--- config.mk ---
export PLATFORM = asap7
export DESIGN_NAME = fx_mul_pipe
export DESIGN_NICKNAME = d
export VERILOG_FILES = /design/src/rtl/fx_mul_pipe.sv
export SDC_FILE = /design/constraint.sdc
export NUM_CORES = 1
export LEC_CHECK = 0
export BUFFER_PORTS_ARGS = -buffer_cell BUFx2_ASAP7_75t_R
export CAP_MARGIN = 25
export CORE_ASPECT_RATIO = 0.5
export CORE_MARGIN = 1.2
export CORE_UTILIZATION = 48
export CORNER = BC
export DETAILED_ROUTE_END_ITERATION = 10
export PLACE_DENSITY = 0.79
export SETUP_SLACK_MARGIN = 30.0
export SLEW_MARGIN = 20
export SYNTH_ARGS = -nofsm -noshare
export SYNTH_HDL_FRONTEND = slang
export SYNTH_SLANG_ARGS = --single-unit
--- constraint.sdc ---
# times in ps, capacitances in fF
create_clock -name clk -period 690 [get_ports clk]
set_clock_uncertainty 15 [all_clocks]
set_input_delay 34.5 -clock clk [delete_from_list [all_inputs] [get_ports clk]]
set_output_delay 34.5 -clock clk [all_outputs]
set_load 5 [all_outputs]
--- src/rtl/fx_mul_pipe.sv ---
// Pipelined signed fixed-point multiplier with selectable rounding and overflow handling.
// Operands are registered, multiplied, rounded, then range-limited into the output register.
`timescale 1ns/1ps
module fx_mul_pipe #(
  parameter int W    = 16,
  parameter int FRAC = 15,
  parameter int RND  = 0,
  parameter int SAT  = 1
) (
  input  logic         clk,
  input  logic         rst_n,
  input  logic         in_valid,
  output logic         in_ready,
  input  logic [W-1:0] a,
  input  logic [W-1:0] b,
  output logic         out_valid,
  input  logic         out_ready,
  output logic [W-1:0] y,
  output logic         ovf,
  output logic [15:0]  ovf_cnt,
  input  logic         cnt_clr
);

  localparam int PW = 2 * W;
  localparam int RW = 2 * W + 1;

  localparam logic signed [RW-1:0] ONE  = RW'(1);
  localparam logic signed [RW-1:0] HALF = RW'(1) << (FRAC - 1);
  localparam logic signed [RW-1:0] MAXV = {{(RW-W+1){1'b0}}, {(W-1){1'b1}}};
  localparam logic signed [RW-1:0] MINV = {{(RW-W+1){1'b1}}, {(W-1){1'b0}}};
  localparam logic [W-1:0]         YMAX = {1'b0, {(W-1){1'b1}}};
  localparam logic [W-1:0]         YMIN = {1'b1, {(W-1){1'b0}}};

  logic                 adv;
  logic                 v1_reg, v2_reg, v3_reg;
  logic signed [W-1:0]  a_reg, b_reg;
  logic signed [PW-1:0] p_reg, p_next;
  logic signed [RW-1:0] r_reg, r_next;
  logic signed [RW-1:0] p_ext, odd_bit, sum_next;
  logic                 hi_next, lo_next, ovf_next;
  logic [W-1:0]         y_next;

  // Every stage moves in lockstep; a stalled output freezes the whole pipe.
  assign adv      = !out_valid || out_ready;
  assign in_ready = adv;

  assign p_next = PW'(a_reg) * PW'(b_reg);

  always_comb begin
    p_ext    = RW'(p_reg);
    odd_bit  = {{(RW-1){1'b0}}, p_reg[FRAC]};
    sum_next = p_ext;
    case (RND)
      1:       sum_next = p_ext + HALF;
      2:       sum_next = p_ext + HALF - ONE + odd_bit;
      default: sum_next = p_ext;
    endcase
    r_next = sum_next >>> FRAC;
  end

  always_comb begin
    hi_next  = r_reg > MAXV;
    lo_next  = r_reg < MINV;
    ovf_next = hi_next || lo_next;
    y_next   = r_reg[W-1:0];
    if (SAT != 0) begin
      if (hi_next)      y_next = YMAX;
      else if (lo_next) y_next = YMIN;
    end
  end

  // Data registers only load on a valid entry; valid bits alone mark bubbles.
  always_ff @(posedge clk or negedge rst_n) begin
    if (!rst_n) begin
      v1_reg    <= 1'b0;
      v2_reg    <= 1'b0;
      v3_reg    <= 1'b0;
      out_valid <= 1'b0;
      a_reg     <= '0;
      b_reg     <= '0;
      p_reg     <= '0;
      r_reg     <= '0;
      y         <= '0;
      ovf       <= 1'b0;
    end else if (adv) begin
      v1_reg    <= in_valid;
      v2_reg    <= v1_reg;
      v3_reg    <= v2_reg;
      out_valid <= v3_reg;
      if (in_valid) begin
        a_reg <= a;
        b_reg <= b;
      end
      if (v1_reg) p_reg <= p_next;
      if (v2_reg) r_reg <= r_next;
      if (v3_reg) begin
        y   <= y_next;
        ovf <= ovf_next;
      end
    end
  end

  always_ff @(posedge clk or negedge rst_n) begin
    if (!rst_n) begin
      ovf_cnt <= '0;
    end else if (cnt_clr) begin
      ovf_cnt <= '0;
    end else if (out_valid && out_ready && ovf && (ovf_cnt != 16'hFFFF)) begin
      ovf_cnt <= ovf_cnt + 16'd1;
    end
  end

endmodule

### Yosys cells after proc, flatten, opt, wreduce, memory -nomap -nowiden

Index checks and enable logic that the tools add are counted.

* register bits: 118
* bits of input ports: 37
* output and inout port bits: 35
* word-level logic and storage cells: 31

* add/subtract/negate cells: 1
* $mul: 1
* magnitude comparators: 2
* equality and inequality tests: 1
* mux-type cells: 4
* reduce and logical (&&, ||, !) cells: 11

Operator list (count)
* $mux 16: 4
* $mul 16x16->32: 1
* $gt 17x16->1 const B: 1
* $lt 17x16->1 const B: 1
* $add 16x1->16 const B: 1
* $ne 16x16->1 const B: 1
* $reduce_and 2->1: 4
* $logic_and 1x1->1: 3
* $logic_or 1x1->1: 2
* $reduce_bool 2->1: 1
* $logic_not 1->1: 1

### Depth between registers and ports, before layout

* depth in word-level cells: 5
* gate-level depth with buffers: 26
* gate-level depth less buffers: 23

### Worst setup path before layout

No wires, ideal clock.

* path type: register -> register
* start point: reg a_reg[0]
* end point: reg p_reg[28]
* library setup time: 5.9 ps
* arrival: 650.2 ps
* data required time: 669.1 ps
* slack: 18.8 ps
* stages on the path, launching flop included: 25
* buffers on the path: 3
* period minus slack after synthesis: 671.2 ps
* cells stage by stage: DFFASRHQNx1 -> BUFx4f -> BUFx2 -> BUFx2 -> NOR2x1 -> FAx1 -> INVx1 -> FAx1 -> OR3x2 -> INVx1 -> FAx1 -> NOR2x1 -> FAx1 -> XNOR2x2 -> OR2x2 -> INVx1 -> AND4x1 -> AND3x1 -> NAND2x1 -> AO22x2 -> OA211x2 -> OA31x2 -> AO21x2 -> OR4x1 -> OA211x2

* cells in the longest elaborated chain, start to end: 1

Ends and longest elaborated chain
* start, declared: RTL line 36 `logic signed [W-1:0] a_reg, b_reg;`
* start signal, assigned: RTL line 79 `a_reg <= '0;`
* start signal, assigned: RTL line 91 `a_reg <= a;`
* $mul 16x16->32: RTL line 47 `assign p_next = PW'(a_reg) * PW'(b_reg);`
* end signal, assigned: RTL line 94 `if (v1_reg) p_reg <= p_next;`
* end, declared: RTL line 37 `logic signed [PW-1:0] p_reg, p_next;`

No other way between the ends.
A chain may end at the register's enable or synchronous reset.

### Final worst setup path

* start point: reg b_reg[2]
* end point: reg p_reg[31]

* cells in the longest elaborated chain, start to end: 1

Ends and longest elaborated chain
* start, declared: RTL line 36
* start signal, assigned: RTL line 80 `b_reg <= '0;`
* start signal, assigned: RTL line 92 `b_reg <= b;`
* $mul 16x16->32: RTL line 47

No other way between the ends.

==> results.yml <==
status:
  status: "finished clean"
setup_path:
  crit_fanout: 7
  critPathRequiredTime_ps: 708
  critical-path-top-delay-family: "adder cells"
  ff2ff_path_depth: 24
  cp_slowest_cell: "FAx1"
  cp-start-kind: "register"
  critPathCaptureType: "register"
  cp.depth: 24
  r2r_start: "b_reg[2]"
  endpoint: "p_reg[31]"
  max_stage_delay_ps: 59
  crit_start: "b_reg[2]"
  cp.buffers_inverters: 5
  r2r_end: "p_reg[31]"
  worstSetupPathType: "reg -> reg"
  ff2ff_setup_slack_ps: 48
  path_cells: "BUFx3 -> XNOR2x2 -> XNOR2x2 -> OR2x2 -> OA21x2 -> OA22x2 -> OR2x2 -> INVx1 -> FAx1 -> INVx1 -> FAx1 -> INVx1 -> FAx1 -> INVx1 -> FAx1 -> XOR2x2 -> NAND2x1 -> OA21x2 -> MAJx2 -> MAJx2 -> OA21x2 -> OAI21x1 -> XNOR2x2 -> AO21x1"
  arrival_ps: 660
timing:
  finalCritPeriodShare_pct: 93.04
  finalHoldViolations: 0
  max_freq_mhz: 1558
  worst_slew_pin_slew_ps: 219.1
  setup_viol: 0
  setup_tns_ps: 0
  rsz0062_at_grt: "yes"
  layout_min_cycle_time_ps: 642.0
  relSlewSlack_pct: 31.54
  drv_slew: 0
global_routing:
  grt.overflow.total: 0
  grt_util_all_layers_pct: 8.928
  grt_pass1_vias: 13373
  grt_max_degree: 61
  grt_pass1_wl_mm: 6.328
clock_network:
  clkTransAtPathRegs_ps: 17
  worstSkewPairLatency_ps: 47
  numCtsBuffers: 9
  clock-root-buffer: "BUFx8"
  clock_sinks: 103
  cts_tree: "built"
  clock_path_buffers: 2
  cts.htree.levels: 3
final_layout:
  layout-drive-gt1-share_pct: 31.77
  diodes: 0
  syn_to_final_growth_pct: 13.29
  final_common_cell: "INVx1"
  nets: 2282
  mostFrequentLayoutCells: "INVx1, NOR2x1, FAx1, BUFx2"
yosys:
  synth_compound_area_share_pct: 8.644
  seq_area_frac_synth_pct: 19.15
  syn_inst: 1733
  synth_flop_cell: "DFFASRHQNx1"
  ys_types: 42
  synth_warnings: 1
  synth-simple-area-share_pct: 23.31
  synth_xor_area_share_pct: 9.695
  ys_ff_latch: 103
  async_flop_share_pct: 100.0
  synth_comb_area_leader: "adder cells"
  synth-adder-area-share_pct: 26.40
  avgSynthCellArea_um2: 0.1177
  synth_area_um2: 203.9
floorplan:
  io_pins: 72
  initial_utilization_pct: 48.96
  die_x_um: 31.55
  core_um2: 416.5
  die-area_um2: 535.5
  die_h_um: 16.98
  rows: 53
route:
  drtIter0Drc: 331
  vias: 13971
  wl_per_cell_um: 1.826
  ant_nets: 0
  drt_wl_total_mm: 3.934
  dr.pass1.iters: 4
  vias_per_cell: 6.486
  drc: 0
hold_path:
  hold_path_class: "in -> async"
placed_design:
  dpl.hpwl_mm: 3.052
  numPortBuffers: 71
  routabilityCongestion: 0.5808
run:
  drv_cap: 0
-- cell usage after synthesis, drive strengths merged (3+ instances only) --
master / instances / area, µm²
OA21: 58 / 5.919
NOR2: 277 / 24.35
AO21: 52 / 4.564
AND3: 24 / 2.100
DFFASRHQN: 103 / 39.05
XOR2: 47 / 7.538
MAJ: 54 / 7.086
NAND2: 62 / 5.424
AND2: 53 / 4.636
AO221: 3 / 0.4374
AOI211: 3 / 0.5249
OAI22: 3 / 0.4374
BUF: 93 / 7.217
XNOR2: 76 / 12.23
FA: 229 / 46.74
OR2: 59 / 5.161
OR4: 15 / 1.531
OAI21: 5 / 0.5832
INV: 431 / 18.85
OR3: 36 / 3.164
AND4: 5 / 0.5103
OA211: 7 / 0.8165
AOI21: 20 / 2.333
-- cell type report --
type	instances	area (µm²)
timing repair buffer	263	22.83
tap	133	3.878
sequential	103	39.05
multi-input combinational	1105	138.8
inverter	431	18.85
clock buffer	10	1.808
tie	103	4.505
clock inverter	6	1.283
fill	1931	185.5
-- cell families after synthesis --
group,Yosys count
adder cells (fa/ha/maj),283
AND/OR/NAND/NOR,536
AO/OA/AOI/OAI,163
flip-flops,103
XOR/XNOR,123
other,1
buffers and inverters,524
-- how the worst min path moves through the flow --
stage | startpoint | end | slack (ps) | depth (start not counted)
finish | rst_n | ovf_cnt[4] | 5 | 1
detailed placement | r_reg[8] | r_reg[8] | 26 | 1
floorplan | rst_n | a_reg[0] | 3 | 0
global route | in_valid | v1_reg | 4 | 3
CTS | in_valid | v1_reg | 4 | 3
global placement | r_reg[0] | r_reg[0] | 26 | 1
-- routing by layer --
layer	part of all wire, %	wire length (µm)	GRT usage, %	vias to the layer above
M7	0	0	0	-
M6	0	0	0	0
M5	2.5	98	1.443	0
M4	9.9	391	1.559	101
M3	56	2187	20.28	834
M2	32	1256	19.76	7993
M1	-	-	-	5043
-- through the flow --
step / hold WS [ps] / utilization (%) / cells / worst slack (ps) / instance area [µm²]
finish: 5.454 / 55.47 / 2154 / 48.02 / 231.0
global route: 4.356 / 55.47 / 2154 / 25.66 / 231.0
CTS: 4.405 / 53.85 / 2091 / 30.46 / 224.3
detailed placement: 26.27 / 51.83 / 2004 / 26.61 / 215.9
global placement: 25.99 / 51.83 / 2004 / 33.30 / 215.9
floorplan: 2.597 / - / 1835 / 30.47 / 208.4
-- what timing repair did --
item,CTS,global route
hold endpoints to repair,34,0
endpoints found under the setup margin,4,8
setup buffers,4,63
cloned,0,0
gates resized for setup,0,7
pin swaps,2,19
hold buffers,67,0
Power is not shown: default switching activity piles up to over one toggle a cycle in this logic, so the estimate is an artifact.
